## src/rtl/keypad_pkg.sv

```systemverilog
// rtl/keypad_pkg.sv - shared state type, row/column constants and row-drive helper for the keypad scanner
package keypad_pkg;

  typedef enum logic [1:0] {
    SCAN,
    DEBOUNCE,
    HELD
  } state_e;

  localparam logic [3:0] ROW_IDLE  = 4'b1110;
  localparam logic [3:0] COLS_NONE = 4'b1111;

  function automatic logic [3:0] row_drive(input logic [1:0] row_idx);
    return ~(4'b0001 << row_idx);
  endfunction

endpackage

```

## src/rtl/keypad_scanner_if.sv

```systemverilog
// rtl/keypad_scanner_if.sv - keypad matrix pins and decoded key outputs of the scanner
interface keypad_scanner_if;
  logic [3:0]  col_pi;
  logic [3:0]  row_po;
  logic [3:0]  key_po;
  logic        key_valid_po;
  logic        key_held_po;
  logic [15:0] num_po;

  modport master (
    output col_pi,
    input  row_po, key_po, key_valid_po, key_held_po, num_po
  );

  modport slave (
    input  col_pi,
    output row_po, key_po, key_valid_po, key_held_po, num_po
  );
endinterface

```

## src/rtl/keypad_keymap.sv

```systemverilog
// rtl/keypad_keymap.sv - maps (row index, active-low columns) to a hex key code; flags a single low column
module keypad_keymap (
  input  logic [1:0] row_idx_pi,
  input  logic [3:0] cols_pi,
  output logic [3:0] code_po,
  output logic       single_po
);

  logic [1:0] col_idx;

  always_comb begin
    single_po = 1'b1;
    col_idx   = 2'd0;
    case (cols_pi)
      4'b1110: col_idx = 2'd0;
      4'b1101: col_idx = 2'd1;
      4'b1011: col_idx = 2'd2;
      4'b0111: col_idx = 2'd3;
      default: single_po = 1'b0;
    endcase
  end

  always_comb begin
    code_po = 4'h0;
    case ({row_idx_pi, col_idx})
      4'h0: code_po = 4'h1;
      4'h1: code_po = 4'h2;
      4'h2: code_po = 4'h3;
      4'h3: code_po = 4'hA;
      4'h4: code_po = 4'h4;
      4'h5: code_po = 4'h5;
      4'h6: code_po = 4'h6;
      4'h7: code_po = 4'hB;
      4'h8: code_po = 4'h7;
      4'h9: code_po = 4'h8;
      4'hA: code_po = 4'h9;
      4'hB: code_po = 4'hC;
      4'hC: code_po = 4'h0;
      4'hD: code_po = 4'hF;
      4'hE: code_po = 4'hE;
      4'hF: code_po = 4'hD;
      default: code_po = 4'h0;
    endcase
  end

endmodule

```

## src/rtl/keypad_scanner.sv

```systemverilog
// rtl/keypad_scanner.sv - 4x4 keypad row scanner with debounce, hold tracking and a 4-nibble entry register
module keypad_scanner
  import keypad_pkg::*;
#(
  parameter int DEBOUNCE_TICKS = 4
) (
  input  logic clk_pi,
  input  logic rst_n_pi,
  input  logic clk_en_pi,
  keypad_scanner_if.slave kp
);

  localparam logic [3:0] DT = 4'(DEBOUNCE_TICKS);

  state_e      state_q, state_d;
  logic [3:0]  sync1_q, sync1_d;
  logic [3:0]  sync2_q, sync2_d;
  logic [1:0]  idx_q, idx_d;
  logic [3:0]  row_q, row_d;
  logic [3:0]  cnt_q, cnt_d;
  logic [3:0]  cand_q, cand_d;
  logic [3:0]  key_q, key_d;
  logic        valid_q, valid_d;
  logic        held_q, held_d;
  logic [15:0] num_q, num_d;

  logic [3:0]  code;
  logic        single;
  logic        accept;

  keypad_keymap u_keymap (
    .row_idx_pi (idx_q),
    .cols_pi    (sync2_q),
    .code_po    (code),
    .single_po  (single)
  );

  always_comb begin
    state_d = state_q;
    sync1_d = kp.col_pi;
    sync2_d = sync1_q;
    idx_d   = idx_q;
    cnt_d   = cnt_q;
    cand_d  = cand_q;
    key_d   = key_q;
    valid_d = 1'b0;
    held_d  = held_q;
    num_d   = num_q;
    accept  = 1'b0;

    if (clk_en_pi) begin
      case (state_q)
        SCAN: begin
          if (single) begin
            cand_d = sync2_q;
            if (DEBOUNCE_TICKS == 1) begin
              accept = 1'b1;
            end else begin
              cnt_d   = 4'd1;
              state_d = DEBOUNCE;
            end
          end else begin
            idx_d = idx_q + 2'd1;
          end
        end
        DEBOUNCE: begin
          if (sync2_q == cand_q) begin
            cnt_d = cnt_q + 4'd1;
            if (cnt_q + 4'd1 == DT) accept = 1'b1;
          end else begin
            cnt_d   = 4'd0;
            idx_d   = idx_q + 2'd1;
            state_d = SCAN;
          end
        end
        HELD: begin
          // Row stays parked on the held key until it has been released for DT ticks.
          if (sync2_q == COLS_NONE) begin
            cnt_d = cnt_q + 4'd1;
            if (cnt_q + 4'd1 == DT) begin
              cnt_d   = 4'd0;
              held_d  = 1'b0;
              idx_d   = idx_q + 2'd1;
              state_d = SCAN;
            end
          end else begin
            cnt_d = 4'd0;
          end
        end
        default: begin
          cnt_d   = 4'd0;
          state_d = SCAN;
        end
      endcase
    end

    if (accept) begin
      key_d   = code;
      num_d   = {num_q[11:0], code};
      valid_d = 1'b1;
      held_d  = 1'b1;
      cnt_d   = 4'd0;
      state_d = HELD;
    end

    row_d = row_drive(idx_d);
  end

  always_ff @(posedge clk_pi or negedge rst_n_pi) begin
    if (!rst_n_pi) begin
      state_q <= SCAN;
      sync1_q <= COLS_NONE;
      sync2_q <= COLS_NONE;
      idx_q   <= 2'd0;
      row_q   <= ROW_IDLE;
      cnt_q   <= 4'd0;
      cand_q  <= COLS_NONE;
      key_q   <= 4'h0;
      valid_q <= 1'b0;
      held_q  <= 1'b0;
      num_q   <= 16'h0000;
    end else begin
      state_q <= state_d;
      sync1_q <= sync1_d;
      sync2_q <= sync2_d;
      idx_q   <= idx_d;
      row_q   <= row_d;
      cnt_q   <= cnt_d;
      cand_q  <= cand_d;
      key_q   <= key_d;
      valid_q <= valid_d;
      held_q  <= held_d;
      num_q   <= num_d;
    end
  end

  assign kp.row_po       = row_q;
  assign kp.key_po       = key_q;
  assign kp.key_valid_po = valid_q;
  assign kp.key_held_po  = held_q;
  assign kp.num_po       = num_q;

endmodule

```

## src/flat_wrapper.sv

```systemverilog
// flat-port wrapper written by rule: the top's interface ports become plain ports
module keypad_scanner_flat import keypad_pkg::*;
#(
  parameter int DEBOUNCE_TICKS = 4
)
  (clk_pi, rst_n_pi, clk_en_pi, kp_col_pi, kp_row_po, kp_key_po, kp_key_valid_po, kp_key_held_po, kp_num_po);
  keypad_scanner_if kp_i ();
  input  logic clk_pi;
  input  logic rst_n_pi;
  input  logic clk_en_pi;
  input wire logic [$bits(kp_i.col_pi)-1:0] kp_col_pi;
  output wire logic [$bits(kp_i.row_po)-1:0] kp_row_po;
  output wire logic [$bits(kp_i.key_po)-1:0] kp_key_po;
  output wire logic [$bits(kp_i.key_valid_po)-1:0] kp_key_valid_po;
  output wire logic [$bits(kp_i.key_held_po)-1:0] kp_key_held_po;
  output wire logic [$bits(kp_i.num_po)-1:0] kp_num_po;
  assign kp_i.col_pi = kp_col_pi;
  assign kp_row_po = kp_i.row_po;
  assign kp_key_po = kp_i.key_po;
  assign kp_key_valid_po = kp_i.key_valid_po;
  assign kp_key_held_po = kp_i.key_held_po;
  assign kp_num_po = kp_i.num_po;
  keypad_scanner #(.DEBOUNCE_TICKS(DEBOUNCE_TICKS)) u_core (.clk_pi(clk_pi), .rst_n_pi(rst_n_pi), .clk_en_pi(clk_en_pi), .kp(kp_i));
endmodule
```

## config.mk

```make
export PLATFORM = asap7
export DESIGN_NAME = keypad_scanner_flat
export DESIGN_NICKNAME = d
export VERILOG_FILES = /design/src/rtl/keypad_pkg.sv /design/src/rtl/keypad_scanner_if.sv /design/src/rtl/keypad_keymap.sv /design/src/rtl/keypad_scanner.sv /design/src/flat_wrapper.sv
export SDC_FILE = /design/constraint.sdc
export NUM_CORES = 1
export LEC_CHECK = 0
export ABC_AREA = 1
export BUFFER_PORTS_ARGS = -buffer_cell BUFx4_ASAP7_75t_R
export CORE_ASPECT_RATIO = 0.7
export CORE_UTILIZATION = 24
export CORNER = WC
export CTS_CLUSTER_DIAMETER = 15
export DETAILED_ROUTE_END_ITERATION = 8
export GPL_ROUTABILITY_DRIVEN = 0
export HOLD_SLACK_MARGIN = 2.0
export REMOVE_ABC_BUFFERS = 1
export SYNTH_ARGS = -nofsm -noshare
export SYNTH_HDL_FRONTEND = slang
export SYNTH_SLANG_ARGS = --single-unit
```

## constraint.sdc

```tcl
# times in ps, capacitances in fF
create_clock -name clk_pi -period 535 [get_ports clk_pi]
set_input_delay 26.75 -clock clk_pi [delete_from_list [all_inputs] [get_ports clk_pi]]
set_output_delay 26.75 -clock clk_pi [all_outputs]
set_load 1 [all_outputs]
```

## asap7_excerpts/config.mk

```make
# Excerpt of asap7/config.mk
# A value set with ?= is a default, which the design's own settings replace.
export DONT_USE_CELLS          = *x1p*_ASAP7* *xp*_ASAP7*
export DONT_USE_CELLS          += SDF* ICG*
export IO_PLACER_H             ?= M4
export IO_PLACER_V             ?= M5
export MIN_ROUTING_LAYER       ?= M2
export MIN_CLK_ROUTING_LAYER   ?= M4
export MAX_ROUTING_LAYER       ?= M7
```

## asap7_excerpts/tech.lef

```lef
# Excerpt of asap7/lef/asap7_tech_1x_201209.lef
LAYER M2
  TYPE ROUTING ;
  DIRECTION HORIZONTAL ;
  WIDTH 0.018 ;
  PITCH 0.045 0.036 ;
END M2
LAYER M3
  TYPE ROUTING ;
  DIRECTION VERTICAL ;
  PITCH 0.036 ;
  WIDTH 0.018 ;
END M3
LAYER M4
  TYPE ROUTING ;
  DIRECTION HORIZONTAL ;
  PITCH 0.048 ;
  WIDTH 0.024 ;
END M4
LAYER M5
  TYPE ROUTING ;
  DIRECTION VERTICAL ;
  PITCH 0.048 ;
  WIDTH 0.024 ;
END M5
LAYER M6
  TYPE ROUTING ;
  DIRECTION HORIZONTAL ;
  PITCH 0.064 ;
  WIDTH 0.032 ;
END M6
LAYER M7
  TYPE ROUTING ;
  DIRECTION VERTICAL ;
  PITCH 0.064 ;
  WIDTH 0.032 ;
  TYPE ROUTING ;
  DIRECTION VERTICAL ;
END M7
# Excerpt of asap7/lef/asap7sc7p5t_28_R_1x_220121a.lef
SITE asap7sc7p5t
  CLASS CORE ;
  SIZE 0.054 BY 0.270 ;
END asap7sc7p5t
```

## asap7_excerpts/setRC.tcl

```tcl
# Excerpt of asap7/setRC.tcl
# kohm/um and fF/um, for estimates until the routed wires are extracted.
set_layer_rc -layer M2 -resistance 4.62311E-02 -capacitance 1.84542E-01
set_layer_rc -layer M3 -resistance 3.63251E-02 -capacitance 1.53955E-01
set_layer_rc -layer M4 -resistance 2.03083E-02 -capacitance 1.89434E-01
set_layer_rc -layer M5 -resistance 1.93005E-02 -capacitance 1.71593E-01
set_layer_rc -layer M6 -resistance 1.18619E-02 -capacitance 1.76146E-01
set_layer_rc -layer M7 -resistance 1.25311E-02 -capacitance 1.47030E-01
set_wire_rc -signal -resistance 3.23151E-02 -capacitance 1.73323E-01
set_wire_rc -clock -resistance 5.13971E-02 -capacitance 1.44549E-01
```

## asap7_excerpts/cells.lib

```liberty
/* Excerpt of the cell library that the flow read, with its values unchanged. Cells: for some kinds
   of gate, the type with the most instances after synthesis of the first run. Some cells of the
   worst setup path after synthesis of the first run are included. Delay tables are given for some
   arcs of that path, cut to the rows and columns near its slews and loads. The other tables are
   samples, cut to their first index points. Units and nominal conditions, the same in each file,
   are given once. Everything else is left out. */
/* asap7/lib/NLDM/asap7sc7p5t_INVBUF_RVT_SS_nldm_220122.lib.gz */
library (asap7sc7p5t_INVBUF_RVT_SS_nldm_211120) {
  delay_model : table_lookup;
  capacitive_load_unit (1,ff);
  leakage_power_unit : "1pW";
  time_unit : "1ps";
  voltage_unit : "1V";
  nom_temperature : 100;
  nom_voltage : 0.63;
  operating_conditions (PVT_0P63V_100C) {
    process : 1;
    temperature : 100;
    voltage : 0.63;
  }
  lu_table_template (delay_template_7x7_x1) {
    variable_1 : input_net_transition;
    variable_2 : total_output_net_capacitance;
  }
  cell (BUFx3_ASAP7_75t_R) {
    area : 0.08748;
    pin (Y) {
      direction : output;
      function : "A";
      max_capacitance : 92.16;
      timing () {
        related_pin : "A";
        timing_sense : positive_unate;
        timing_type : combinational;
        cell_fall (delay_template_7x7_x1) {
          index_1 ("10, 20");
          index_2 ("5.76, 11.52");
          values ( \
            "35.4588, 45.4512", \
            "39.1304, 49.1311" \
          );
        }
      }
    }
    pin (A) {
      direction : input;
      capacitance : 0.587707;
    }
  }
  cell (INVx1_ASAP7_75t_R) {
    area : 0.04374;
    leakage_power () {
      value : 707.158;
    }
    pin (Y) {
      direction : output;
      function : "!A";
      max_capacitance : 46.08;
    }
    pin (A) {
      direction : input;
      capacitance : 0.578766;
    }
  }
  cell (INVx2_ASAP7_75t_R) {
    area : 0.05832;
    pin (Y) {
      direction : output;
      function : "!A";
      max_capacitance : 92.16;
      timing () {
        related_pin : "A";
        timing_sense : negative_unate;
        timing_type : combinational;
        cell_rise (delay_template_7x7_x1) {
          index_1 ("40, 80, 160, 320");
          index_2 ("1.44, 2.88");
          values ( \
            "19.1038, 26.0429", \
            "25.2373, 34.8508", \
            "33.0349, 46.119", \
            "42.7588, 60.8245" \
          );
        }
      }
    }
    pin (A) {
      direction : input;
      capacitance : 1.10936;
    }
  }
}
/* asap7/lib/NLDM/asap7sc7p5t_OA_RVT_SS_nldm_211120.lib.gz */
library (asap7sc7p5t_OA_RVT_SS_nldm_211120) {
  cell (OAI21x1_ASAP7_75t_R) {
    area : 0.11664;
    leakage_power () {
      value : 1909.21;
    }
    pin (Y) {
      direction : output;
      function : "(!A1 * !A2) + (!B)";
      max_capacitance : 46.08;
    }
    pin (A1) {
      direction : input;
      capacitance : 1.02824;
    }
    pin (A2) {
      direction : input;
      capacitance : 0.874367;
    }
    pin (B) {
      direction : input;
      capacitance : 1.16756;
    }
  }
}
/* asap7/lib/NLDM/asap7sc7p5t_SEQ_RVT_SS_nldm_220123.lib */
library (asap7sc7p5t_SEQ_RVT_SS_nldm_220123) {
  lu_table_template (delay_template_7x7) {
    variable_1 : input_net_transition;
    variable_2 : total_output_net_capacitance;
  }
  power_lut_template (passive_power_template_7x1) {
    variable_1 : input_transition_time;
  }
  cell (DFFASRHQNx1_ASAP7_75t_R) {
    area : 0.37908;
    leakage_power () {
      value : 4004.39;
    }
    pin (QN) {
      direction : output;
      function : "IQN";
      max_capacitance : 46.08;
      timing () {
        related_pin : "CLK";
        timing_sense : non_unate;
        timing_type : rising_edge;
        cell_fall (delay_template_7x7) {
          index_1 ("5, 10");
          index_2 ("2.88, 5.76, 11.52");
          values ( \
            "103.894, 124.444, 157.11", \
            "105.75, 126.286, 158.988" \
          );
        }
      }
    }
    pin (CLK) {
      direction : input;
      capacitance : 0.433982;
      internal_power () {
        when : "(!D * !RESETN * !SETN * !QN)";
        rise_power (passive_power_template_7x1) {
          index_1 ("5, 10");
          values ( \
            "0.212268, 0.210696" \
          );
        }
      }
    }
    pin (D) {
      direction : input;
      capacitance : 0.527811;
    }
    pin (RESETN) {
      direction : input;
      capacitance : 0.704025;
    }
    pin (SETN) {
      direction : input;
      capacitance : 1.02641;
    }
    ff (IQN,IQNN) {
      clear : "!SETN";
      clocked_on : "CLK";
      next_state : "!D";
      preset : "!RESETN";
    }
  }
}
/* asap7/lib/NLDM/asap7sc7p5t_SIMPLE_RVT_SS_nldm_211120.lib.gz */
library (asap7sc7p5t_SIMPLE_RVT_SS_nldm_211120) {
  lu_table_template (delay_template_7x7_x1) {
    variable_1 : input_net_transition;
    variable_2 : total_output_net_capacitance;
  }
  cell (NAND2x1_ASAP7_75t_R) {
    area : 0.08748;
    leakage_power () {
      value : 1019.9;
    }
    pin (Y) {
      direction : output;
      function : "(!A) + (!B)";
      max_capacitance : 46.08;
      timing () {
        related_pin : "B";
        timing_sense : negative_unate;
        timing_type : combinational;
        cell_rise (delay_template_7x7_x1) {
          index_1 ("10, 20, 40");
          index_2 ("0.72, 1.44");
          values ( \
            "13.9611, 18.9133", \
            "17.548, 22.3197", \
            "23.1055, 29.3877" \
          );
        }
      }
    }
    pin (A) {
      direction : input;
      capacitance : 0.924899;
    }
    pin (B) {
      direction : input;
      capacitance : 0.924444;
    }
  }
  cell (NOR2x1_ASAP7_75t_R) {
    area : 0.08748;
    leakage_power () {
      value : 1352.53;
    }
    pin (Y) {
      direction : output;
      function : "(!A * !B)";
      max_capacitance : 46.08;
      timing () {
        related_pin : "A";
        timing_sense : negative_unate;
        timing_type : combinational;
        cell_fall (delay_template_7x7_x1) {
          index_1 ("40, 80, 160");
          index_2 ("0.72, 1.44, 2.88");
          values ( \
            "23.6587, 28.3449, 35.9602", \
            "32.5823, 38.8807, 49.1963", \
            "45.3184, 54.0087, 68.5181" \
          );
        }
      }
    }
    pin (A) {
      direction : input;
      capacitance : 0.940205;
    }
    pin (B) {
      direction : input;
      capacitance : 0.955654;
    }
  }
  cell (OR3x1_ASAP7_75t_R) {
    area : 0.08748;
    pin (Y) {
      direction : output;
      function : "(A) + (B) + (C)";
      max_capacitance : 46.08;
      timing () {
        related_pin : "A";
        timing_sense : positive_unate;
        timing_type : combinational;
        cell_fall (delay_template_7x7_x1) {
          index_1 ("20, 40");
          index_2 ("0.72, 1.44");
          values ( \
            "43.2267, 48.7517", \
            "48.7704, 54.2611" \
          );
        }
      }
    }
    pin (A) {
      direction : input;
      capacitance : 0.549179;
    }
    pin (B) {
      direction : input;
      capacitance : 0.510903;
    }
    pin (C) {
      direction : input;
      capacitance : 0.511424;
    }
  }
}
```

* Yosys cells after proc, flatten, opt, wreduce, memory -nomap -nowiden *
Memories as Yosys holds them, arrays and structs flattened.
Cells that the tools add are included.

storage, ports and cells
  memories kept = 1
  bits of input ports = 7
  bits in read-only memories = 64
  output and inout bits = 26
  flip-flop bits (word level) = 46

memory list
  memory           words  bits a word  rd ports  clocked after memory_dff  write ports  line                 source
  (no name shown)  16     4            1         0                         0            keypad_keymap.sv:25  case ({row_idx_pi, col_idx})

operators by class
  eq/ne operators = 13
  shift operators = 1
  multiplexer cells = 32
  reduce and logical (&&, ||, !) cells = 10
  bitwise logic cells = 1
  add/subtract/negate cells = 2

operator list
  operator                                          number
  2-to-1 mux 4 bit                                  6
  2-to-1 mux 2 bit                                  11
  case mux 2 bit (3 select lines)                   3
  == test 4 bit (second input constant)             4
  case mux 4 bit (3 select lines)                   1
  2-to-1 mux 1 bit                                  11
  != test 3 x 1 -> 1 bit (second input constant)    3
  == test 4 x 3 -> 1 bit (second input constant)    2
  nonzero test 2 bit                                4
  AND reduction 5 bit                               1
  adder 4 x 1 -> 4 bit (second input constant)      1
  == test 4 bit                                     1
  NOT 4 bit                                         1
  AND reduction 4 bit                               1
  OR reduction 4 bit                                1
  left shift 1 x 2 -> 4 bit (first input constant)  1
  != test 3 x 2 -> 1 bit (second input constant)    1
  AND reduction 3 bit                               1
  adder 2 x 1 -> 2 bit (second input constant)      1
  == test 2 x 1 -> 1 bit (second input constant)    1
  == test 2 bit (second input constant)             1
  zero test 2 bit                                   1
  AND reduction 2 bit                               1

* Depth between registers and ports, before layout *
Gate-level depths: netlist of the first run.

  depth in word-level cells = 8
  depth in mapped cells = 10
  mapped depth without buffers = 10

* Modules after synthesis *
From an unflattened synthesis of the first run, not the netlist that was laid out.

second synthesis, totals
  cells, all modules = 259
  area, all modules = 36.260 um^2

modules (own cells, without submodules)
  module          instances  sequential area each (um^2)  cells an instance  area an instance (um^2)
  keypad_scanner  1          15.921                       220                32.251
  keypad_keymap   1          0.000                        39                 4.010

* Worst setup path after synthesis of the first run *
No wires, ideal clock.

  kind = register to register
  start point = register u_core.sync2_q[2]
  end point = register u_core.cand_q[2]
  data required time = 500.9 ps
  arrival time = 394.8 ps
  stages on the path, launching flop included = 9
  slack = 106.1 ps
  clock period less this slack = 428.9 ps
  cell sequence = DFFASRHQNx1 INVx2 NAND2x1 AOI21x1 NOR2x1 OR3x1 BUFx3 NAND2x1 OA21x2

between the ends
  longest elaborated chain between the ends = 4
  elaborated cells on any way between the ends = 7

ends and longest elaborated chain
  element                                                         line                   source
  from (decl)                                                     keypad_scanner.sv:17   logic [3:0] sync2_q, sync2_d;
  from (signal assigned)                                          keypad_scanner.sv:125  sync2_q <= sync2_d;
  == test 4 x 3 -> 1 bit / == test 4 bit (equally long branches)  keypad_keymap.sv:14    case (cols_pi)
  OR reduction 4 bit (no line)                                    --
  2-to-1 mux 1 bit                                                keypad_keymap.sv:14
  AND reduction 3 bit (no line)                                   --
  to (signal assigned)                                            keypad_scanner.sv:129  cand_q <= cand_d;
  to (decl)                                                       keypad_scanner.sv:21   logic [3:0] cand_q, cand_d;

Several ways; a longest one is shown, not always the timed one.
A chain may end at the register's enable or synchronous reset.

* Worst setup path after layout of the first run *
Same ends and word-level chain as after synthesis.

* Cells and area after synthesis of the first run, for the excerpt's cell types *
instances and area
  cell type                      number  area (um^2)
  INVx1                          54      2.362
  DFFASRHQNx1                    42      15.921
  NAND2x1                        37      3.237
  NOR2x1                         33      2.887
  OAI21x1                        18      2.100
  OR3x1                          3       0.262
  INVx2                          3       0.175
  BUFx3                          1       0.087
  types not in the excerpt (20)  83      10.396
  all cells                      274     37.427

* Slew, load and delay along the worst setup path after synthesis of the first run *
No wires, ideal clock.

launch
  kind = register to register
  launch clock arrival = 0.0 ps

arc by arc
  cell type    pins       edges         input slew (ps)  fanout  output load (fF)  cell delay (ps)
  DFFASRHQNx1  CLK -> QN  rise -> fall  0.0              5       5.56              121.2
  INVx2        A -> Y     fall -> rise  85.1             3       2.39              32.2
  NAND2x1      B -> Y     rise -> fall  39.4             3       2.40              27.8
  AOI21x1      A2 -> Y    fall -> rise  32.5             4       3.61              40.4
  NOR2x1       A -> Y     rise -> fall  63.2             2       1.43              34.4
  OR3x1        A -> Y     fall -> fall  33.9             1       0.59              46.1
  BUFx3        A -> Y     fall -> fall  17.6             9       6.76              40.0
  NAND2x1      B -> Y     fall -> rise  29.6             1       0.53              18.8
  OA21x2       B -> Y     rise -> rise  29.7             1       0.53              34.0

end of the path
  arrival time = 394.8 ps
  data required time = 500.9 ps
  slack = 106.1 ps

==> results of run 1 <==
==> worst min-delay path by stage <==
stage                             end  slack, ps
finish                u_core.cnt_q[2]          4
global route        u_core.sync1_q[3]          2
CTS                 u_core.sync1_q[2]          3
detailed placement  u_core.sync1_q[2]         45
global placement    u_core.sync1_q[3]         45
floorplan            u_core.cand_q[0]        -16
==> power by group through the flow <==
stage                     logic (mW)  clock network (mW)  registers (mW)
after floorplan                0.130                   0           0.129
after global placement         0.178                   0           0.131
after detailed placement       0.179                   0           0.132
after CTS                      0.181              0.0426           0.130
after global routing           0.190              0.0449           0.131
final                          0.179              0.0415           0.129
==> flip-flops by register name, indices dropped and copies added (netlist names) <==
name,count
u_core.kp.key_valid_po,1
u_core.kp.row_po,4
u_core.state_q,2
u_core.sync2_q,4
u_core.kp.key_held_po,1
u_core.cnt_q,4
u_core.kp.num_po,16
u_core.sync1_q,4
u_core.idx_q,2
u_core.cand_q,4
==> worst max-delay path, delay by kind of cell (launching register included) <==
family | cells | cell delay (ps)
flip-flops | 1 | 135
buffers and inverters | 1 | 34
AND/OR/NAND/NOR | 4 | 187
AO/OA/AOI/OAI | 2 | 84
==> logic make-up after synthesis <==
group                     Yosys count  synth area share [%]
AOI/OAI and AO/OA                  59                  17.5
xor gates and xnor gates           10                  4.29
buffers and inverters              67                  10.5
DFF                                42                  42.5
other                               1                 0.117
and+or+nand+nor                    95                  25.1
==> stage by stage <==
step | worst slack, ps | cell area, µm² | hold slack [ps]
final | 64.4 | 45.4 | 4.40
after global routing | 41.5 | 45.4 | 2.26
after CTS | 64.8 | 45.1 | 3.43
after detailed placement | 67.9 | 43.5 | 45.3
after global placement | 71.2 | 43.5 | 45.3
after floorplan | 61.9 | 37.9 | -16.1
==> synth_stat cells, types with 2 or more instances <==
cell type / count / area share [%]
INVx1: 54 / 6.3
DFFASRHQNx1: 42 / 43
NAND2x1: 37 / 8.6
NOR2x1: 33 / 7.7
OAI21x1: 18 / 5.6
AOI21x1: 14 / 4.4
AO21x2: 12 / 3.3
OA21x2: 7 / 1.9
XOR2x2: 7 / 3.0
NOR2x2: 6 / 2.3
AO21x1: 5 / 1.2
AND2x2: 4 / 0.93
BUFx2: 4 / 0.78
NAND2x2: 4 / 1.6
AND3x1: 3 / 0.70
BUFx12f: 3 / 2.1
INVx2: 3 / 0.47
OR3x1: 3 / 0.70
XNOR2x2: 3 / 1.3
AOI22x1: 2 / 0.78
NAND3x1: 2 / 0.86
NOR3x1: 2 / 0.86
==> routing by layer <==
layer | share of wire, % | vias to the layer above | GRT usage, %
M1 | - | 956 | -
M2 | 49 | 1249 | 10.3
M3 | 41 | 82 | 6.38
M4 | 8.9 | 15 | 1.73
M5 | 1.1 | 0 | 0.737
M6 | 0 | 0 | 0
M7 | 0 | - | 0
==> area by class of cell <==
type	instances	area [µm²]	share of cell area [%]
tie	42	1.84	4.05
inverter	58	2.61	5.75
clock inverter	1	0.0729	0.161
timing repair buffer	48	4.48	9.87
clock buffer	6	0.685	1.51
tap	76	2.22	4.89
multi-input combinational	164	17.5	38.7
sequential	42	15.9	35.1
==> cells in the final DEF, fill, tap and decap left out, types with 4 or more instances in the layout <==
master and n:
NAND2x2 4, AO21x2 12, NOR2x1 33, AO21x1 5, BUFx2 15, OAI21x1 18, INVx1 54, AND2x2 4
TIEHIx1 42, BUFx4 37, XOR2x2 7, OA21x2 7, NOR2x2 6, NAND2x1 37, DFFASRHQNx1 42, AOI21x1 14
==> timing repair <==
item                       4_1_cts  5_1_grt
setup endpoints to repair        0        0
hold endpoints to repair        36        3
hold buffers                    12        3
==> run summary, run 1 <==
Largest stage delay on the critical path: 135 ps
Seq pwr share: 37.0%
Post-placement cell count: 415
Cell mode on critical path: NAND2x1
Crit path arrival time: 523 ps
Combinational power share: 51.1%
Die Width: 16.9 µm
Utilization after layout: 29.8%
Slack of the worst reg-to-reg path: 64 ps
Post-route total power: 0.350 mW
Max stage delay cell, worst path: DFFASRHQNx1
DRC Markers: 0
Post-CTS resize count: 0
H-tree depth: 2
Post-Syn Area: 37.4 µm²
Vias: 2,302
Antenna Nets Post-Route: 0
Fin cells: 437
Setup CP Type: reg2reg
CP endpoint kind: flop
First-pass GRT wire length: 1.04 mm
Postcts setup bufs: 0
# nets final: 368
Sequential element share of the synthesized area: 42.5%
Share of cells above drive strength 1: 28.5%
Main synth FF type: DFFASRHQNx1
Required time of the critical path: 588 ps
Rows: 38
Clock buffer count from CTS: 5
Max FO, Critical Path: 9
RR Endpoint: u_core.cand_q[2]
Starting DRT DRC Count: 35
Sw Pwr: 0.133 mW
Lkg Pwr: 440 nW
M4 wire length: 57 µm
R2r worst-path depth: 7
FF+latch count, synth: 42
Final wirelength: 639 µm
Clock transition at path regs: 34 ps
Core ar.: 152 µm²
Die Area: 211 µm²
Largest net degree at the start of global routing: 33
Die Y: 12.4 µm
End of the critical path: u_core.cand_q[2]
Crit path time final: 471 ps
Hold Crit Class: in2async
Relative slew slack: 54.5%
Clock Latency Late Sink: 81 ps
Post-DP HPWL: 503 µm
M2 wire length: 313 µm
Root Driver: BUFx4
Overflow after GRT: 0
Initial Utilization: 24.6%
Startpoint Class: flop
DRT Pass-1 Iters: 2
Maximum VDD drop: 1.86 mV
Worst Skew: 4.83 ps
Reg2Reg Launch Point: u_core.sync2_q[2]
Switching Share: 37.9%
Cells after Synth: 274
Unrepaired setup endpoints after global routing: no
Fmax: 2.12 GHz
N_diodes: 0
Number of fill cells in the layout: 703
Netlist cell types: 28
Sum of negative setup slack: 0 ps
Avg Vias per Cell: 5.27
Top Ports: 33
Critical path launch point: u_core.sync2_q[2]
TritonCTS clock tree: done
Area delta synth->final: 21.2%
Number of global-route vias before repair: 2,133
Clock buffer depth: 2
Power Dens Cells: 7710 mW/mm²
Syn avg cell area: 0.137 µm²
CP Cell Sequence: INVx2, NAND2x1, AOI21x1, NOR2x1, OR3x1, NAND2x1, OA21x2
Max Cap Violations: 0
Outcome: finished clean
Ys async rst share: 100%
Slew @ Worst Pin: 146 ps
Global-route usage over all layers: 3.89%
# port buffers: 32
Synthesis Warnings: 1
Pint: 0.216 mW
DR WL/cell: 1.46 µm
Clk sinks: 42
Tcrit/Tclk final: 88.0%
Final Max Tran Viols: 0
Final Hold Fails: 0
Setup-failing EPs final: 0
M3 wire len: 261 µm
Clock network power share: 11.9%
No activity file was read; power rests on OpenSTA's default activity.
==> run 2: changes to the inputs <==
--- a/config.mk
+++ b/config.mk
@@ -10,6 +10,7 @@
 export CORE_ASPECT_RATIO = 0.7
 export CORE_UTILIZATION = 24
 export CORNER = WC
+export CTS_BUF_LIST = BUFx8_ASAP7_75t_R
 export CTS_CLUSTER_DIAMETER = 15
 export DETAILED_ROUTE_END_ITERATION = 8
 export GPL_ROUTABILITY_DRIVEN = 0
==> run summary, run 2 (synthesized netlist as in run 1, its figures left out) <==
Outcome: finished clean
Lkg Pwr: 443 nW
Max Cap Violations: 0
Utilization after layout: 29.7%
Antenna Nets Post-Route: 0
Die Area: 211 µm²
Initial Utilization: 24.6%
DR WL/cell: 1.47 µm
Sum of negative setup slack: 0 ps
Tcrit/Tclk final: 88.1%
Final Max Tran Viols: 0
Required time of the critical path: 576 ps
Worst Skew: 3.27 ps
First-pass GRT wire length: 1.04 mm
Largest net degree at the start of global routing: 43
Crit path time final: 471 ps
Most frequent cells in the layout: INVx1, DFFASRHQNx1, TIEHIx1
CP endpoint kind: flop
Starting DRT DRC Count: 49
DRC Markers: 0
Slew @ Worst Pin: 187 ps
Power Dens Cells: 8000 mW/mm²
Core ar.: 152 µm²
DRT Pass-1 Iters: 2
Avg Vias per Cell: 5.36
Commonest non-fill, non-tap cell in the layout: INVx1
Switching Share: 36.9%
Combinational power share: 49.1%
Clock network power share: 15.0%
Max FO, Critical Path: 32
Design area: 45.3 µm²
Clock Latency Late Sink: 68 ps
Setup-failing EPs final: 0
Vias: 2,309
Crit path arrival time: 512 ps
Root Driver: BUFx8
Max reg flops: 16
Postcts setup bufs: 0
N_diodes: 0
Clk sinks: 42
Top Ports: 33
Clock transition at path regs: 23 ps
Die Width: 16.9 µm
Area after DPL: 43.5 µm²
TritonCTS clock tree: done
H-tree depth: 2
Die Y: 12.4 µm
Global-route usage over all layers: 3.91%
# port buffers: 32
Setup CP Type: reg2reg
Overflow after GRT: 0
# nets final: 362
Fmax: 2.12 GHz
Area delta synth->final: 21.0%
Final Hold Fails: 0
Number of global-route vias before repair: 2,137
Hold Crit Class: in2async
Relative slew slack: 41.5%
Final wirelength: 633 µm
Post-route total power: 0.362 mW
Rows: 38
Seq pwr share: 35.9%
Sw Pwr: 0.134 mW
Share of cells above drive strength 1: 27.3%
Unrepaired setup endpoints after global routing: no
Clock buffer count from CTS: 5
Startpoint Class: flop
Clock buffer depth: 2
Post-DP HPWL: 503 µm
Pint: 0.228 mW
Maximum VDD drop: 1.84 mV
==> run 2: cell types whose count changed in the layout (fill, tap and decap cells not counted), sizes merged <==
cell  change
BUF       -6
==> run 2: layout make-up <==
| cell class | instances | area, µm² |
|---|---|---|
| clock buffers | 6 | 1.05 |
| clock inverters | 1 | 0.0729 |
| fillers | 707 | 107 |
| inverters | 58 | 2.61 |
| multi-input cells | 164 | 17.5 |
| flip-flops and latches | 42 | 15.9 |
| well taps | 76 | 2.22 |
| tie cells | 42 | 1.84 |
| repair buffers | 42 | 4.04 |
==> run 2: timing repair <==
item,in CTS,in global routing
hold buffers,9,0
gates resized for setup,0,0
hold endpoints to repair,31,0
==> run 2: worst paths after layout <==
path	to	slack, ps	start	cells past startpoint
worst max-delay path	u_core.kp.num_po[10]	64	u_core.sync2_q[3]	7
worst min-delay path	u_core.kp.key_valid_po	9	rst_n_pi	2
worst max register to register	u_core.kp.num_po[10]	64	u_core.sync2_q[3]	7
worst min register to register	u_core.sync2_q[3]	68	u_core.sync1_q[3]	1
max in group asynchronous	u_core.cand_q[3]	420	rst_n_pi	2
min in group clk_pi	u_core.kp.key_held_po	11	clk_en_pi	3
==> run 2: critical path: stages (launching register included) <==
cell,delay [ps]
DFFASRHQNx1,136
XOR2x2,76
NOR2x2,24
NAND2x2,37
NOR3x2,33
BUFx5,73
NOR2x1,25
AO21x2,29
==> run 2: power groups by stage <==
| stage | sequential [mW] | clock (mW) | combinational, mW |
|---|---|---|---|
| CTS | 0.130 | 0.0555 | 0.181 |
| detailed placement | 0.132 | 0 | 0.179 |
| global placement | 0.131 | 0 | 0.178 |
| floorplan | 0.129 | 0 | 0.130 |
| finish | 0.130 | 0.0542 | 0.178 |
| global route | 0.132 | 0.0579 | 0.190 |
==> run 2: metal layers <==
layer | global-route usage, % | part of all wire [%] | wire length (µm)
M2 | 10.3 | 48 | 305
M3 | 6.41 | 41 | 260
M4 | 1.73 | 8.8 | 56
M5 | 0.896 | 1.6 | 10
M6 | 0 | 0 | 0
M7 | 0 | 0 | 0
==> run 2: stage by stage <==
| step | setup WS [ps] | hold WS, ps | instances |
|---|---|---|---|
| after floorplan | 61.9 | -16.1 | 306 |
| after global placement | 71.2 | 45.3 | 415 |
| after detailed placement | 67.9 | 45.3 | 415 |
| after CTS | 65.7 | 8.33 | 431 |
| after global routing | 42.3 | 8.80 | 431 |
| final | 63.6 | 8.85 | 431 |
